<file path="src/rtl/stopwatch_core_if.sv">
// Button inputs and display-side outputs of the stopwatch timekeeping stage.
// The core takes the slave side; the driver of the buttons takes the master side.
interface stopwatch_core_if;
    logic       btn_ss;
    logic       btn_lap;
    logic [3:0] sec_ones;
    logic [2:0] sec_tens;
    logic [3:0] min_ones;
    logic [2:0] min_tens;
    logic       running;
    logic       lap_hold;
    logic       tick;

    modport master (
        output btn_ss, btn_lap,
        input  sec_ones, sec_tens, min_ones, min_tens,
        input  running, lap_hold, tick
    );

    modport slave (
        input  btn_ss, btn_lap,
        output sec_ones, sec_tens, min_ones, min_tens,
        output running, lap_hold, tick
    );
endinterface

</file>
<file path="src/rtl/stopwatch_core.sv">
// Stopwatch timekeeping: button debounce, start/stop/lap/clear FSM,
// gated tick prescaler and an mm:ss BCD count with a lap latch.
module stopwatch_core #(
    parameter int TICK_DIV   = 500,
    parameter int DEB_CYCLES = 16
) (
    input  logic           clock,
    input  logic           reset,
    stopwatch_core_if.slave sw
);
    localparam int PW = (TICK_DIV > 2) ? $clog2(TICK_DIV) : 1;
    localparam int DW = $clog2(DEB_CYCLES + 1);

    typedef enum logic [1:0] {
        S_IDLE,
        S_RUN,
        S_LAP,
        S_PAUSE
    } state_t;

    logic [1:0]    w_raw;
    logic [1:0]    r_s1;
    logic [1:0]    r_s2;
    logic [1:0]    r_lvl;
    logic [1:0]    r_lvl_d;
    logic [DW-1:0] r_dcnt [2];
    logic [1:0]    w_press;
    logic          w_ss;
    logic          w_lap;

    state_t        r_state;
    state_t        w_next;
    logic          w_capture;
    logic          w_clear;
    logic          w_running;
    logic          w_tick;

    logic [PW-1:0] r_pre;
    logic [3:0]    r_so;
    logic [2:0]    r_st;
    logic [3:0]    r_mo;
    logic [2:0]    r_mt;
    logic [3:0]    r_lap_so;
    logic [2:0]    r_lap_st;
    logic [3:0]    r_lap_mo;
    logic [2:0]    r_lap_mt;

    assign w_raw = {sw.btn_lap, sw.btn_ss};

    // Bit 0 is start/stop, bit 1 is lap/clear.
    always_ff @(posedge clock) begin
        if (reset) begin
            r_s1    <= '0;
            r_s2    <= '0;
            r_lvl   <= '0;
            r_lvl_d <= '0;
            for (int b = 0; b < 2; b++) r_dcnt[b] <= '0;
        end else begin
            r_s1    <= w_raw;
            r_s2    <= r_s1;
            r_lvl_d <= r_lvl;
            for (int b = 0; b < 2; b++) begin
                if (r_s2[b] != r_lvl[b]) begin
                    if (r_dcnt[b] == DW'(DEB_CYCLES - 1)) begin
                        r_lvl[b]  <= r_s2[b];
                        r_dcnt[b] <= '0;
                    end else begin
                        r_dcnt[b] <= r_dcnt[b] + 1'b1;
                    end
                end else begin
                    r_dcnt[b] <= '0;
                end
            end
        end
    end

    assign w_press = r_lvl & ~r_lvl_d;
    assign w_ss    = w_press[0];
    assign w_lap   = w_press[1] & ~w_press[0];

    always_ff @(posedge clock) begin
        if (reset) r_state <= S_IDLE;
        else       r_state <= w_next;
    end

    always_comb begin
        w_next    = r_state;
        w_capture = 1'b0;
        w_clear   = 1'b0;
        unique case (r_state)
            S_IDLE: begin
                if (w_ss) w_next = S_RUN;
            end
            S_RUN: begin
                if (w_ss) begin
                    w_next = S_PAUSE;
                end else if (w_lap) begin
                    w_next    = S_LAP;
                    w_capture = 1'b1;
                end
            end
            S_LAP: begin
                if (w_ss)       w_next = S_PAUSE;
                else if (w_lap) w_next = S_RUN;
            end
            S_PAUSE: begin
                if (w_ss) begin
                    w_next = S_RUN;
                end else if (w_lap) begin
                    w_next  = S_IDLE;
                    w_clear = 1'b1;
                end
            end
            default: w_next = S_IDLE;
        endcase
    end

    assign w_running = (r_state == S_RUN) || (r_state == S_LAP);
    assign w_tick    = w_running && (r_pre == PW'(TICK_DIV - 1));

    always_ff @(posedge clock) begin
        if (reset || w_clear) r_pre <= '0;
        else if (w_running)   r_pre <= w_tick ? '0 : r_pre + 1'b1;
    end

    always_ff @(posedge clock) begin
        if (reset || w_clear) begin
            r_so <= '0;
            r_st <= '0;
            r_mo <= '0;
            r_mt <= '0;
        end else if (w_tick) begin
            if (r_so != 4'd9) begin
                r_so <= r_so + 1'b1;
            end else begin
                r_so <= '0;
                if (r_st != 3'd5) begin
                    r_st <= r_st + 1'b1;
                end else begin
                    r_st <= '0;
                    if (r_mo != 4'd9) begin
                        r_mo <= r_mo + 1'b1;
                    end else begin
                        r_mo <= '0;
                        r_mt <= (r_mt == 3'd5) ? 3'd0 : r_mt + 1'b1;
                    end
                end
            end
        end
    end

    // Latch holds the pre-increment count when a tick coincides.
    always_ff @(posedge clock) begin
        if (reset) begin
            r_lap_so <= '0;
            r_lap_st <= '0;
            r_lap_mo <= '0;
            r_lap_mt <= '0;
        end else if (w_capture) begin
            r_lap_so <= r_so;
            r_lap_st <= r_st;
            r_lap_mo <= r_mo;
            r_lap_mt <= r_mt;
        end
    end

    assign sw.lap_hold = (r_state == S_LAP);
    assign sw.running  = w_running;
    assign sw.tick     = w_tick;
    assign sw.sec_ones = sw.lap_hold ? r_lap_so : r_so;
    assign sw.sec_tens = sw.lap_hold ? r_lap_st : r_st;
    assign sw.min_ones = sw.lap_hold ? r_lap_mo : r_mo;
    assign sw.min_tens = sw.lap_hold ? r_lap_mt : r_mt;
endmodule

</file>
<file path="src/flat_wrapper.sv">
// flat-port wrapper written by rule: the top's interface ports become plain ports
module stopwatch_core_flat 
#(
    parameter int TICK_DIV   = 500,
    parameter int DEB_CYCLES = 16
)
  (clock, reset, sw_btn_ss, sw_btn_lap, sw_sec_ones, sw_sec_tens, sw_min_ones, sw_min_tens, sw_running, sw_lap_hold, sw_tick);
  stopwatch_core_if sw_i ();
  input  logic clock;
  input  logic reset;
  input wire logic [$bits(sw_i.btn_ss)-1:0] sw_btn_ss;
  input wire logic [$bits(sw_i.btn_lap)-1:0] sw_btn_lap;
  output wire logic [$bits(sw_i.sec_ones)-1:0] sw_sec_ones;
  output wire logic [$bits(sw_i.sec_tens)-1:0] sw_sec_tens;
  output wire logic [$bits(sw_i.min_ones)-1:0] sw_min_ones;
  output wire logic [$bits(sw_i.min_tens)-1:0] sw_min_tens;
  output wire logic [$bits(sw_i.running)-1:0] sw_running;
  output wire logic [$bits(sw_i.lap_hold)-1:0] sw_lap_hold;
  output wire logic [$bits(sw_i.tick)-1:0] sw_tick;
  assign sw_i.btn_ss = sw_btn_ss;
  assign sw_i.btn_lap = sw_btn_lap;
  assign sw_sec_ones = sw_i.sec_ones;
  assign sw_sec_tens = sw_i.sec_tens;
  assign sw_min_ones = sw_i.min_ones;
  assign sw_min_tens = sw_i.min_tens;
  assign sw_running = sw_i.running;
  assign sw_lap_hold = sw_i.lap_hold;
  assign sw_tick = sw_i.tick;
  stopwatch_core #(.TICK_DIV(TICK_DIV), .DEB_CYCLES(DEB_CYCLES)) u_core (.clock(clock), .reset(reset), .sw(sw_i));
endmodule
</file>
<file path="config.mk">
export PLATFORM = ihp-sg13g2
export DESIGN_NAME = stopwatch_core_flat
export DESIGN_NICKNAME = d
export VERILOG_FILES = /design/src/rtl/stopwatch_core_if.sv /design/src/rtl/stopwatch_core.sv /design/src/flat_wrapper.sv
export SDC_FILE = /design/constraint.sdc
export NUM_CORES = 1
export LEC_CHECK = 0
export ABC_AREA = 1
export ABC_CLOCK_PERIOD_IN_PS = 1900
export BUFFER_PORTS_ARGS = -buffer_cell sg13g2_buf_2
export CORE_MARGIN = 22
export CORE_UTILIZATION = 57
export CTS_CLUSTER_SIZE = 8
export DETAILED_ROUTE_END_ITERATION = 12
export MAX_ROUTING_LAYER = Metal4
export PLACE_DENSITY = 0.79
export RECOVER_POWER = 25
export SETUP_SLACK_MARGIN = 0.2
export SLEW_MARGIN = 10
export SYNTH_ARGS = -nofsm -noshare
export SYNTH_HDL_FRONTEND = slang
export SYNTH_SLANG_ARGS = --single-unit
export TNS_END_PERCENT = 30
</file>
<file path="constraint.sdc">
create_clock -name clock -period 1.9 [get_ports clock]
set_clock_uncertainty 0.2 [all_clocks]
set_input_delay 0.19 -clock clock [delete_from_list [all_inputs] [get_ports clock]]
set_output_delay 0.19 -clock clock [all_outputs]
set_load 0.01 [all_outputs]
</file>
==> impl_metrics.env, run 1 <==
export IMPL_status="finished with violations"
export IMPL_violations="fanout limit"
export IMPL_setup_tns_ps=0
export IMPL_htreeDepth=4
export IMPL_fp_dieH_um=140
export IMPL_routed_wl_um=8380
export IMPL_placed_area_um2=5810
export IMPL_yosysWarnings=1
export IMPL_period_minus_slack_ps=1550
export IMPL_grt_overflow_total=0
export IMPL_cp_startpoint="u_core.r_state[1]$_SDFFE_PP0P_"
export IMPL_reg2reg_depth=6
export IMPL_cp_data_arrival_time_ps=1160
export IMPL_path_class="register to primary output"
export IMPL_cp_end_kind="primary output"
export IMPL_cts_sinks=57
export IMPL_worstPathMaxFanout=8
export IMPL_cts_max_path_buffers=2
export IMPL_cts_tree="done"
export IMPL_fmax_ghz=0.647
export IMPL_post_layout_nonfiller_instances=466
export IMPL_cp_required_ps=1510
export IMPL_wl_metal4_um=165
export IMPL_start_util_pct=57.8
export IMPL_drive_above_1_share_pct=12.0
export IMPL_wire_per_inst_um=18.0
export IMPL_wl_metal3_um=3460
export IMPL_powerDensity_nw_per_um2=419
export IMPL_gp_congestion=0.612
export IMPL_synthCells=356
export IMPL_worstReg2RegStart="u_core.r_state[0]$_SDFFE_PP0P_"
export IMPL_crit_chain="inv_1 -> nor2_2 -> buf_4 -> nor2_1 -> a21oi_1 -> buf_2"
export IMPL_use_metal3_pct=9.63
export IMPL_cts_clk_slew_worst_paths_ps=30
export IMPL_io_buffers=20
export IMPL_drcViolationCount=0
export IMPL_antenna_found_initial=0
export IMPL_track_usage_pct=8.79
export IMPL_use_metal2_pct=16.5
export IMPL_ant_nets=0
export IMPL_fin_ws_ps=354
export IMPL_rrSetupSlack_ps=400
export IMPL_hp_class="register to register"
export IMPL_hold_violations=0
export IMPL_fin_area_um2=6360
export IMPL_grt_pass1_vias=2453
export IMPL_max_slew_margin_rel_pct=86.5
export IMPL_cp_slowest_cell="dfrbpq_2"
export IMPL_clk_latency_ps=330
export IMPL_drv_fanout=1
export IMPL_r2r_end="u_core.r_pre[8]$_SDFFE_PP0P_"
export IMPL_die_x_um=140
export IMPL_cp_start_kind="register"
export IMPL_rsz0062_at_grt="no"
export IMPL_wl_metal2_um=4750
export IMPL_syn_avg_cell_area_um2=14.6
export IMPL_dp_slack_ps=429
export IMPL_slew_viol_final=0
export IMPL_tightest_slew_ps=339
export IMPL_ios=21
export IMPL_grt_max_degree=17
export IMPL_max_stage_delay_ps=220
export IMPL_min_from="u_core.r_dcnt[1][0]$_SDFF_PP0_"
export IMPL_grt_pass1_wl_um=13800
export IMPL_rows=25
export IMPL_vias=2444
export IMPL_ys_ff_latch=57
export IMPL_busiest_layer="Metal2"
export IMPL_core_um2=9030
export IMPL_ir_drop_v=0.00317
export IMPL_cts_root_buf="buf_4"
export IMPL_finalSetupViolCount=0
export IMPL_max_cap_violations=0
export IMPL_dp_cells=435
export IMPL_diodes=0
export IMPL_leakagePower_nw=193
export IMPL_ys_seq_area_share_pct=53.5
export IMPL_syn_area_um2=5210
export IMPL_dp_hpwl_um=6380
export IMPL_dr_pass1_iters=4
export IMPL_synth_cell_types=22
export IMPL_nets=465
export IMPL_cp_endpoint="sw_min_ones[1]"
export IMPL_synthToLayoutAreaGrowth_pct=22.0
export IMPL_gr_usage_metal4_pct=0
export IMPL_drt_iter0_markers=120
export IMPL_nWellTaps=0
export IMPL_period_share_pct=81.4
export IMPL_viasPerCell=5.24
export IMPL_die_area_um2=19500
export IMPL_cts_buffers=17
kinds of logic (layout without fill, tap and decap cells):
| logic type | count (synthesis) | after routing | synth area share, % |
|---|---|---|---|
| other | 1 | 57 | 0.139 |
| and+or+nand+nor | 162 | 162 | 25.9 |
| DFF | 57 | 57 | 53.5 |
| AOI/OAI and AO/OA | 65 | 65 | 11.3 |
| xor gates and xnor gates | 6 | 6 | 1.67 |
| buffers and inverters | 65 | 119 | 7.48 |
worst max-delay path: cells and delay by family (launching register included):
family | cells | cell delay [ps]
flops | 1 | 220
compound gates | 1 | 70
buf+inv | 3 | 330
simple gates | 2 | 200
through the flow:
step / utilization (%) / power (W) / hold WS, ps
global route: 70.5 / 0.00274 / 78.9
global placement: 64.3 / 0.00168 / 49.0
CTS: 70.0 / 0.00268 / 69.6
floorplan: - / 0.00167 / 44.0
finish: 70.5 / 0.00266 / 66.9
detailed placement: 64.3 / 0.00168 / 60.2
cells in the final DEF, fill, tap and decap left out, types with 8 or more instances in the layout:
master / Yosys / layout
inv_1: 55 / 62
tiehi: 1 / 57
dfrbpq_1: 57 / 56
nor2_1: 54 / 51
nand2_1: 37 / 35
a21oi_1: 34 / 34
o21ai_1: 31 / 31
nor3_1: 29 / 29
buf_2: 1 / 21
buf_8: 1 / 16
buf_1: 8 / 13
nand3_1: 11 / 11
nor2b_1: 8 / 8
area by class of cell:
type,count,area (um2)
repair buffers,40,381
inverters,55,299
clock buffers,17,392
flip-flops and latches,57,2790
tie cells,57,414
fillers,456,2670
clock inverters,7,38.1
multi-input cells,233,2040
where the power goes:
| group | switching, W | total [W] | internal [W] |
|---|---|---|---|
| registers | 0.00000173 | 0.00163 | 0.00163 |
| logic | 0.0000303 | 0.0000442 | 0.0000139 |
| clock network | 0.000347 | 0.000990 | 0.000643 |
| total | 0.000379 | 0.00266 | 0.00229 |
metal layers:
layer | vias up | part of all wire, %
Metal4 | 0 | 2.0
Metal2 | 1056 | 57
Metal1 | 1345 | -
Metal5 | - | 0
Metal3 | 43 | 41
synthesized netlist by cell type:
library cell  count  share of area [%]
and2_1            3               0.52
xnor2_1           4                1.1
xor2_1            2               0.56
nand3_1          11                1.9
nor2_1           54                7.5
buf_1             8                1.1
o21ai_1          31                5.4
a21oi_1          34                5.9
and3_1            1               0.24
dfrbpq_1         57                 54
nand2_2           5                1.0
tiehi             1               0.14
buf_2             1               0.17
nand2_1          37                5.1
nor3_2            2               0.63
nand4_1           5                1.0
inv_1            55                5.7
nor2_2            4               0.84
buf_8             1               0.45
nor3_1           29                5.0
nand2b_1          3               0.52
nor2b_1           8                1.4
what timing repair did:
action | in CTS | in global routing
pin swaps | 0 | 1
hold buffers | 5 | 0
gates resized for setup | 1 | 9
setup buffers | 0 | 2
endpoints found under the hold margin | 17 | 0
setup endpoints to repair | 13 | 14
how the worst min path moves through the flow:
| stage | end | slack [ps] | cells after the start |
|---|---|---|---|
| after detailed placement | u_core.r_s2[0]$_SDFF_PP0_ | 60 | 1 |
| after CTS | u_core.r_s2[0]$_SDFF_PP0_ | 70 | 1 |
| final | u_core.r_dcnt[1][0]$_SDFF_PP0_ | 70 | 1 |
| after floorplan | u_core.r_dcnt[1][0]$_SDFF_PP0_ | 40 | 1 |
| after global placement | u_core.r_s2[0]$_SDFF_PP0_ | 50 | 1 |
| after global routing | u_core.r_s2[1]$_SDFF_PP0_ | 80 | 1 |
sequential cells by signal, indices dropped and copies added, names as in the netlist, 3 cells and up:
signal	count
u_core.r_so	4
u_core.r_lap_mo	4
u_core.r_mo	4
u_core.r_lap_so	4
u_core.r_st	3
u_core.r_lap_mt	3
u_core.r_lap_st	3
u_core.r_pre	9
u_core.r_mt	3
u_core.r_dcnt	10
Power figures use the tool's default switching activity.
==> run 2, diff against run 1 <==
--- a/config.mk
+++ b/config.mk
@@ -6,14 +6,14 @@
 export NUM_CORES = 1
 export LEC_CHECK = 0
 export ABC_AREA = 1
-export ABC_CLOCK_PERIOD_IN_PS = 1900
+export ABC_CLOCK_PERIOD_IN_PS = 1350
 export BUFFER_PORTS_ARGS = -buffer_cell sg13g2_buf_2
 export CORE_MARGIN = 22
-export CORE_UTILIZATION = 57
+export CORE_UTILIZATION = 54
 export CTS_CLUSTER_SIZE = 8
 export DETAILED_ROUTE_END_ITERATION = 12
 export MAX_ROUTING_LAYER = Metal4
-export PLACE_DENSITY = 0.79
+export PLACE_DENSITY = 0.78
 export RECOVER_POWER = 25
 export SETUP_SLACK_MARGIN = 0.2
 export SLEW_MARGIN = 10
==> constraint.sdc (replaced) <==
create_clock -name clock -period 1.35 [get_ports clock]
set_clock_uncertainty 0.2 [all_clocks]
set_input_delay 0.135 -clock clock [delete_from_list [all_inputs] [get_ports clock]]
set_output_delay 0.135 -clock clock [all_outputs]
set_load 0.01 [all_outputs]
==> run 2 against run 1 <==
  * The run ends with fanout limit, setup timing unresolved
  * Sequential cell count unchanged
  * Combinational power is 67% higher
  * Global-route usage rose by 0.70 points
  * Setup slack lost 440 ps
  * Utilization grew 9.9 points
  * Routed wire length rose by 23%
  * Via count up 15%
  * First-iteration DRC count rose by 27%
  * Register-to-register slack worse by 430 ps
  * Cell area grew 17%
  * Count of clock-buffer cells in the layout increased by 8
  * Sequential share of layout area shrank 6.1 points
  * Largest power group unchanged
==> impl_metrics.env, run 2 (synthesis gave the netlist of run 1 again) <==
export IMPL_status="finished with violations"
export IMPL_violations="fanout limit, setup timing"
export IMPL_die_area_um2=20200
export IMPL_antenna_found_initial=0
export IMPL_rrSetupSlack_ps=-30
export IMPL_drt_iter0_markers=152
export IMPL_path_class="register to primary output"
export IMPL_cts_sinks=57
export IMPL_grt_pass1_wl_um=15400
export IMPL_dp_hpwl_um=6390
export IMPL_ir_drop_v=0.00493
export IMPL_fmax_ghz=0.695
export IMPL_vias=2801
export IMPL_hp_class="input port to register"
export IMPL_largest_reg_flops=10
export IMPL_final_util_pct=80.4
export IMPL_cp_end_kind="primary output"
export IMPL_cp_data_arrival_time_ps=1100
export IMPL_leakagePower_nw=171
export IMPL_switching_share_pct=15.0
export IMPL_drv_fanout=1
export IMPL_cts_clk_slew_worst_paths_ps=30
export IMPL_period_minus_slack_ps=1440
export IMPL_ant_nets=0
export IMPL_grt_max_degree=17
export IMPL_viasPerCell=5.28
export IMPL_clockPowerShare_pct=38.8
export IMPL_hold_slack_ps=20.0
export IMPL_die_x_um=142
export IMPL_cts_max_path_buffers=2
export IMPL_cp_required_ps=1010
export IMPL_gp_congestion=0.582
export IMPL_post_layout_nonfiller_instances=530
export IMPL_nets=521
export IMPL_start_util_pct=56.4
export IMPL_tightest_slew_ps=297
export IMPL_synthToLayoutAreaGrowth_pct=42.6
export IMPL_fin_ws_ps=-88.6
export IMPL_io_buffers=20
export IMPL_finalSetupViolCount=19
export IMPL_worstPathMaxFanout=7
export IMPL_cts_tree="done"
export IMPL_power_frac_comb_pct=1.9
export IMPL_routed_wl_um=10300
export IMPL_max_cap_violations=0
export IMPL_wire_per_inst_um=19.5
export IMPL_grt_pass1_vias=2696
export IMPL_drcViolationCount=0
export IMPL_cts_root_buf="buf_4"
export IMPL_nWellTaps=0
export IMPL_slew_viol_final=0
export IMPL_diodes=0
export IMPL_grt_overflow_total=0
export IMPL_setup_tns_ps=-1050
export IMPL_p_sw_w=0.000580
export IMPL_cp_start_kind="register"
export IMPL_rows=25
export IMPL_rsz0062_at_grt="yes"
export IMPL_max_slew_margin_rel_pct=88.1
export IMPL_largest_register="u_core.r_dcnt"
export IMPL_dr_pass1_iters=5
export IMPL_pwr_share_seq_pct=59.3
export IMPL_top_regs="u_core.r_dcnt: 10 flops, u_core.r_pre: 9 flops"
export IMPL_ios=21
export IMPL_fillCellCount=361
export IMPL_fp_dieH_um=142
export IMPL_hold_violations=0
export IMPL_track_usage_pct=9.49
export IMPL_p_int_w=0.00329
export IMPL_htreeDepth=4
export IMPL_most_common_layout_cells="tiehi (57), buf_1 (53), inv_1 (52)"
export IMPL_powerDensity_nw_per_um2=521
export IMPL_clk_latency_ps=330
export IMPL_dp_cells=457
export IMPL_drive_above_1_share_pct=27.0
export IMPL_period_share_pct=107
export IMPL_final_common_cell="tiehi"
export IMPL_core_um2=9250
export IMPL_cts_buffers=17
run 2: cell count changes in the layout (fill, tap and decap cells not counted), moves of 10 or more:
cell     previous run  this run
a21oi_1            34        23
a21oi_2             0        11
buf_1              13        53
buf_8              16        27
inv_1              62        52
nand2_1            35        20
nand2_2             7        22
nor2_1             51        41
nor2_2              7        17
run 2: final timing paths:
kind | startpoint | end | cells past startpoint
worst max-delay path | u_core.r_state[0]$_SDFFE_PP0P_ | sw_sec_tens[0] | 7
worst max register to register | u_core.r_state[0]$_SDFFE_PP0P_ | u_core.r_so[2]$_SDFFE_PP0P_ | 10
worst min register to register | u_core.r_s1[1]$_SDFF_PP0_ | u_core.r_s2[1]$_SDFF_PP0_ | 1
worst min-delay path | reset | u_core.r_s2[0]$_SDFF_PP0_ | 3
run 2: metrics by stage:
| step | setup WS, ps | area (um2) | power, W |
|---|---|---|---|
| 2_1_floorplan | 19.9 | 5630 | 0.00235 |
| 3_3_place_gp | 22.7 | 6010 | 0.00237 |
| 3_5_place_dp | -33.6 | 6010 | 0.00237 |
| 4_1_cts | -71.5 | 7090 | 0.00387 |
| 5_1_grt | -172 | 7440 | 0.00397 |
| 6_report | -88.6 | 7440 | 0.00387 |
run 2: final cells by class:
class / instances / area (um2) / area share, %
sequential: 57 / 2810 / 37.8
tie: 57 / 414 / 5.56
clock buffer: 25 / 450 / 6.05
multi-input combinational: 233 / 2250 / 30.3
clock inverter: 7 / 38.1 / 0.512
inverter: 55 / 328 / 4.42
timing repair buffer: 96 / 1140 / 15.4
run 2: worst max-delay path, cell delays in order, from the launching register on:
cell      delay (ps)
dfrbpq_2         200
buf_8             80
nor2_2            80
buf_8            120
buf_16            80
nand2_1           50
o21ai_1           50
buf_2            110
run 2: power by group through the flow:
stage               Sequential [W]  Combinational [W]  Clock (W)
floorplan                  0.00232          0.0000386          0
global placement           0.00232          0.0000504          0
detailed placement         0.00232          0.0000515          0
CTS                        0.00229          0.0000603    0.00151
global route               0.00229          0.0000836    0.00160
finish                     0.00230          0.0000739    0.00150
run 2: what timing repair did:
action	CTS	global route
hold buffers	5	0
resized for setup	55	60
endpoints found under the setup margin	54	62
hold endpoints to repair	27	0
setup buffers	26	10
pin swaps	18	17
run 2: layer usage:
metal	up-vias	track usage (%)	wire length (um)
Metal1	1468	-	-
Metal3	86	10.0	4020
Metal2	1247	18.1	5780
Metal4	0	0.164	522
Metal5	-	-	0
==> run 3, diff against run 2 <==
--- a/config.mk
+++ b/config.mk
@@ -7,7 +7,7 @@
 export LEC_CHECK = 0
 export ABC_AREA = 1
 export ABC_CLOCK_PERIOD_IN_PS = 1350
-export BUFFER_PORTS_ARGS = -buffer_cell sg13g2_buf_2
+export BUFFER_PORTS_ARGS = -buffer_cell sg13g2_buf_1
 export CORE_MARGIN = 22
 export CORE_UTILIZATION = 54
 export CTS_CLUSTER_SIZE = 8
==> run 3 against run 2 <==
  * The flow still finishes with violations (fanout limit, setup timing)
  * Critical path type is now register to register
  * Setup slack barely moved
  * Non-clock buffer count decreased by 6
  * First-iteration DRC count down 23%
  * Total power fell by 0.71%
  * Global-route usage shrank 0.54 points
  * Worst hold slack better by 40 ps
  * Combinational power down 9.7%
  * Sequential power about the same
  * Sequential share of layout area up 0.93 points
==> impl_metrics.env, run 3 (synthesis gave the netlist of run 1 again) <==
export IMPL_status="finished with violations"
export IMPL_violations="fanout limit, setup timing"
export IMPL_wire_per_inst_um=17.7
export IMPL_dr_pass1_iters=4
export IMPL_wl_metal3_um=3770
export IMPL_max_slew_margin_rel_pct=88.9
export IMPL_cp_slowest_cell="dfrbpq_2"
export IMPL_grt_max_degree=17
export IMPL_power_frac_comb_pct=1.7
export IMPL_rsz0062_at_grt="yes"
export IMPL_drt_iter0_markers=117
export IMPL_hold_violations=0
export IMPL_dp_cells=456
export IMPL_drv_fanout=1
export IMPL_cp_start_kind="register"
export IMPL_largest_register="u_core.r_dcnt"
export IMPL_clockPowerShare_pct=38.6
export IMPL_fin_ws_ps=-88.8
export IMPL_fmax_ghz=0.695
export IMPL_path_class="register to register"
export IMPL_top_regs="u_core.r_dcnt: 10 flops, u_core.r_pre: 9 flops"
export IMPL_max_stage_delay_ps=190
export IMPL_viasPerCell=5.03
export IMPL_pwr_share_seq_pct=59.7
export IMPL_dp_hpwl_um=6340
export IMPL_nWellTaps=0
export IMPL_die_x_um=142
export IMPL_drive_above_1_share_pct=22.9
export IMPL_p_sw_w=0.000557
export IMPL_period_minus_slack_ps=1440
export IMPL_track_usage_pct=8.94
export IMPL_ios=21
export IMPL_nets=515
export IMPL_critPathTopFamily="simple AND/OR/NAND/NOR gates"
export IMPL_worstPathMaxFanout=5
export IMPL_vias=2638
export IMPL_grt_overflow_total=0
export IMPL_antenna_found_initial=0
export IMPL_fp_dieH_um=142
export IMPL_gp_congestion=0.577
export IMPL_final_common_cell="tiehi"
export IMPL_ir_drop_v=0.00711
export IMPL_wl_metal2_um=5150
export IMPL_grt_pass1_vias=2627
export IMPL_crit_path_frequent_cell="buf_2"
export IMPL_routed_wl_um=9270
export IMPL_most_common_layout_cells="tiehi (57), inv_1 (55), dfrbpq_1 (51)"
export IMPL_ant_nets=0
export IMPL_cp_required_ps=1350
export IMPL_tightest_slew_ps=279
export IMPL_die_area_um2=20200
export IMPL_clk_latency_ps=320
export IMPL_grt_pass1_wl_um=14500
export IMPL_cts_max_path_buffers=2
export IMPL_core_um2=9250
export IMPL_start_util_pct=56.4
export IMPL_p_int_w=0.00329
export IMPL_slew_viol_final=0
export IMPL_rows=25
export IMPL_hold_slack_ps=59.9
export IMPL_crit_chain="buf_2 -> buf_2 -> xor2_1 -> buf_4 -> nand2_2 -> nor2_2 -> nand3_1 -> o21ai_1 -> nor2b_1"
export IMPL_finalSetupViolCount=30
export IMPL_cts_root_buf="buf_4"
export IMPL_cts_tree="done"
export IMPL_cts_sinks=57
export IMPL_htreeDepth=4
export IMPL_wl_metal4_um=346
export IMPL_switching_share_pct=14.5
export IMPL_leakagePower_nw=182
export IMPL_diodes=0
export IMPL_io_buffers=20
export IMPL_drcViolationCount=0
export IMPL_largest_reg_flops=10
export IMPL_powerDensity_nw_per_um2=531
export IMPL_post_layout_nonfiller_instances=524
export IMPL_setup_tns_ps=-1400
export IMPL_synthToLayoutAreaGrowth_pct=38.8
export IMPL_critPathBufInv=3
export IMPL_cp_data_arrival_time_ps=1440
export IMPL_period_share_pct=107
export IMPL_hp_class="register to register"
export IMPL_max_cap_violations=0
export IMPL_cts_clk_slew_worst_paths_ps=30
export IMPL_cp_end_kind="register"
export IMPL_cts_buffers=17
==> run 3: cell count changes in the layout (fill, tap and decap cells not counted), moves of 5 or more <==
cell | before | now
nor3_1 | 21 | 27
nor3_2 | 10 | 4
nand2_2 | 22 | 17
nand2_1 | 20 | 25
==> run 3: stage by stage <==
| stage | util (%) | total power [W] | setup WS (ps) | instance area (um2) |
|---|---|---|---|---|
| after floorplan | - | 0.00235 | 19.9 | 5630 |
| after global placement | 64.4 | 0.00237 | 27.9 | 5960 |
| after detailed placement | 64.4 | 0.00237 | 6.63 | 5960 |
| after CTS | 75.5 | 0.00388 | -79.5 | 6990 |
| after global routing | 78.2 | 0.00397 | -186 | 7240 |
| final | 78.2 | 0.00384 | -88.8 | 7240 |
==> run 3: cell type report <==
type | instances | area, um2
Inverter | 55 | 316
Clock buffer | 25 | 450
Sequential cell | 57 | 2800
Clock inverter | 7 | 38.1
Tie cell | 57 | 414
Fill cell | 369 | 2010
Multi-Input combinational cell | 233 | 2180
Timing Repair Buffer | 90 | 1040
==> run 3: layer usage <==
| metal | up-vias | share of wire [%] | track usage (%) |
|---|---|---|---|
| Metal5 | - | 0 | - |
| Metal4 | 0 | 3.7 | 0 |
| Metal3 | 63 | 41 | 10.1 |
| Metal2 | 1121 | 56 | 16.4 |
| Metal1 | 1454 | - | - |
==> run 3: path summary, 6_finish.rpt <==
path	startpoint	to	slack, ps	cells past startpoint
setup / recovery	u_core.r_state[1]$_SDFFE_PP0P_	u_core.r_mo[3]$_SDFFE_PP0P_	-90	9
hold / removal	u_core.r_s1[0]$_SDFF_PP0_	u_core.r_s2[0]$_SDFF_PP0_	60	1
setup reg to reg	u_core.r_state[1]$_SDFFE_PP0P_	u_core.r_mo[3]$_SDFFE_PP0P_	-90	9
hold reg to reg	u_core.r_s1[0]$_SDFF_PP0_	u_core.r_s2[0]$_SDFF_PP0_	60	1
==> run 3: power by group through the flow <==
stage,logic [W],clock network [W],registers (W)
3_5_place_dp,0.0000509,0,0.00232
5_1_grt,0.0000768,0.00160,0.00229
4_1_cts,0.0000622,0.00152,0.00229
6_report,0.0000667,0.00148,0.00229
3_3_place_gp,0.0000500,0,0.00232
2_1_floorplan,0.0000386,0,0.00232
==> run 3: repair_timing <==
action,in CTS,in global routing
resized for setup,79,24
hold endpoints to repair,10,0
pin swaps,9,21
setup endpoints to repair,54,61
setup buffers,9,21
hold buffers,6,0
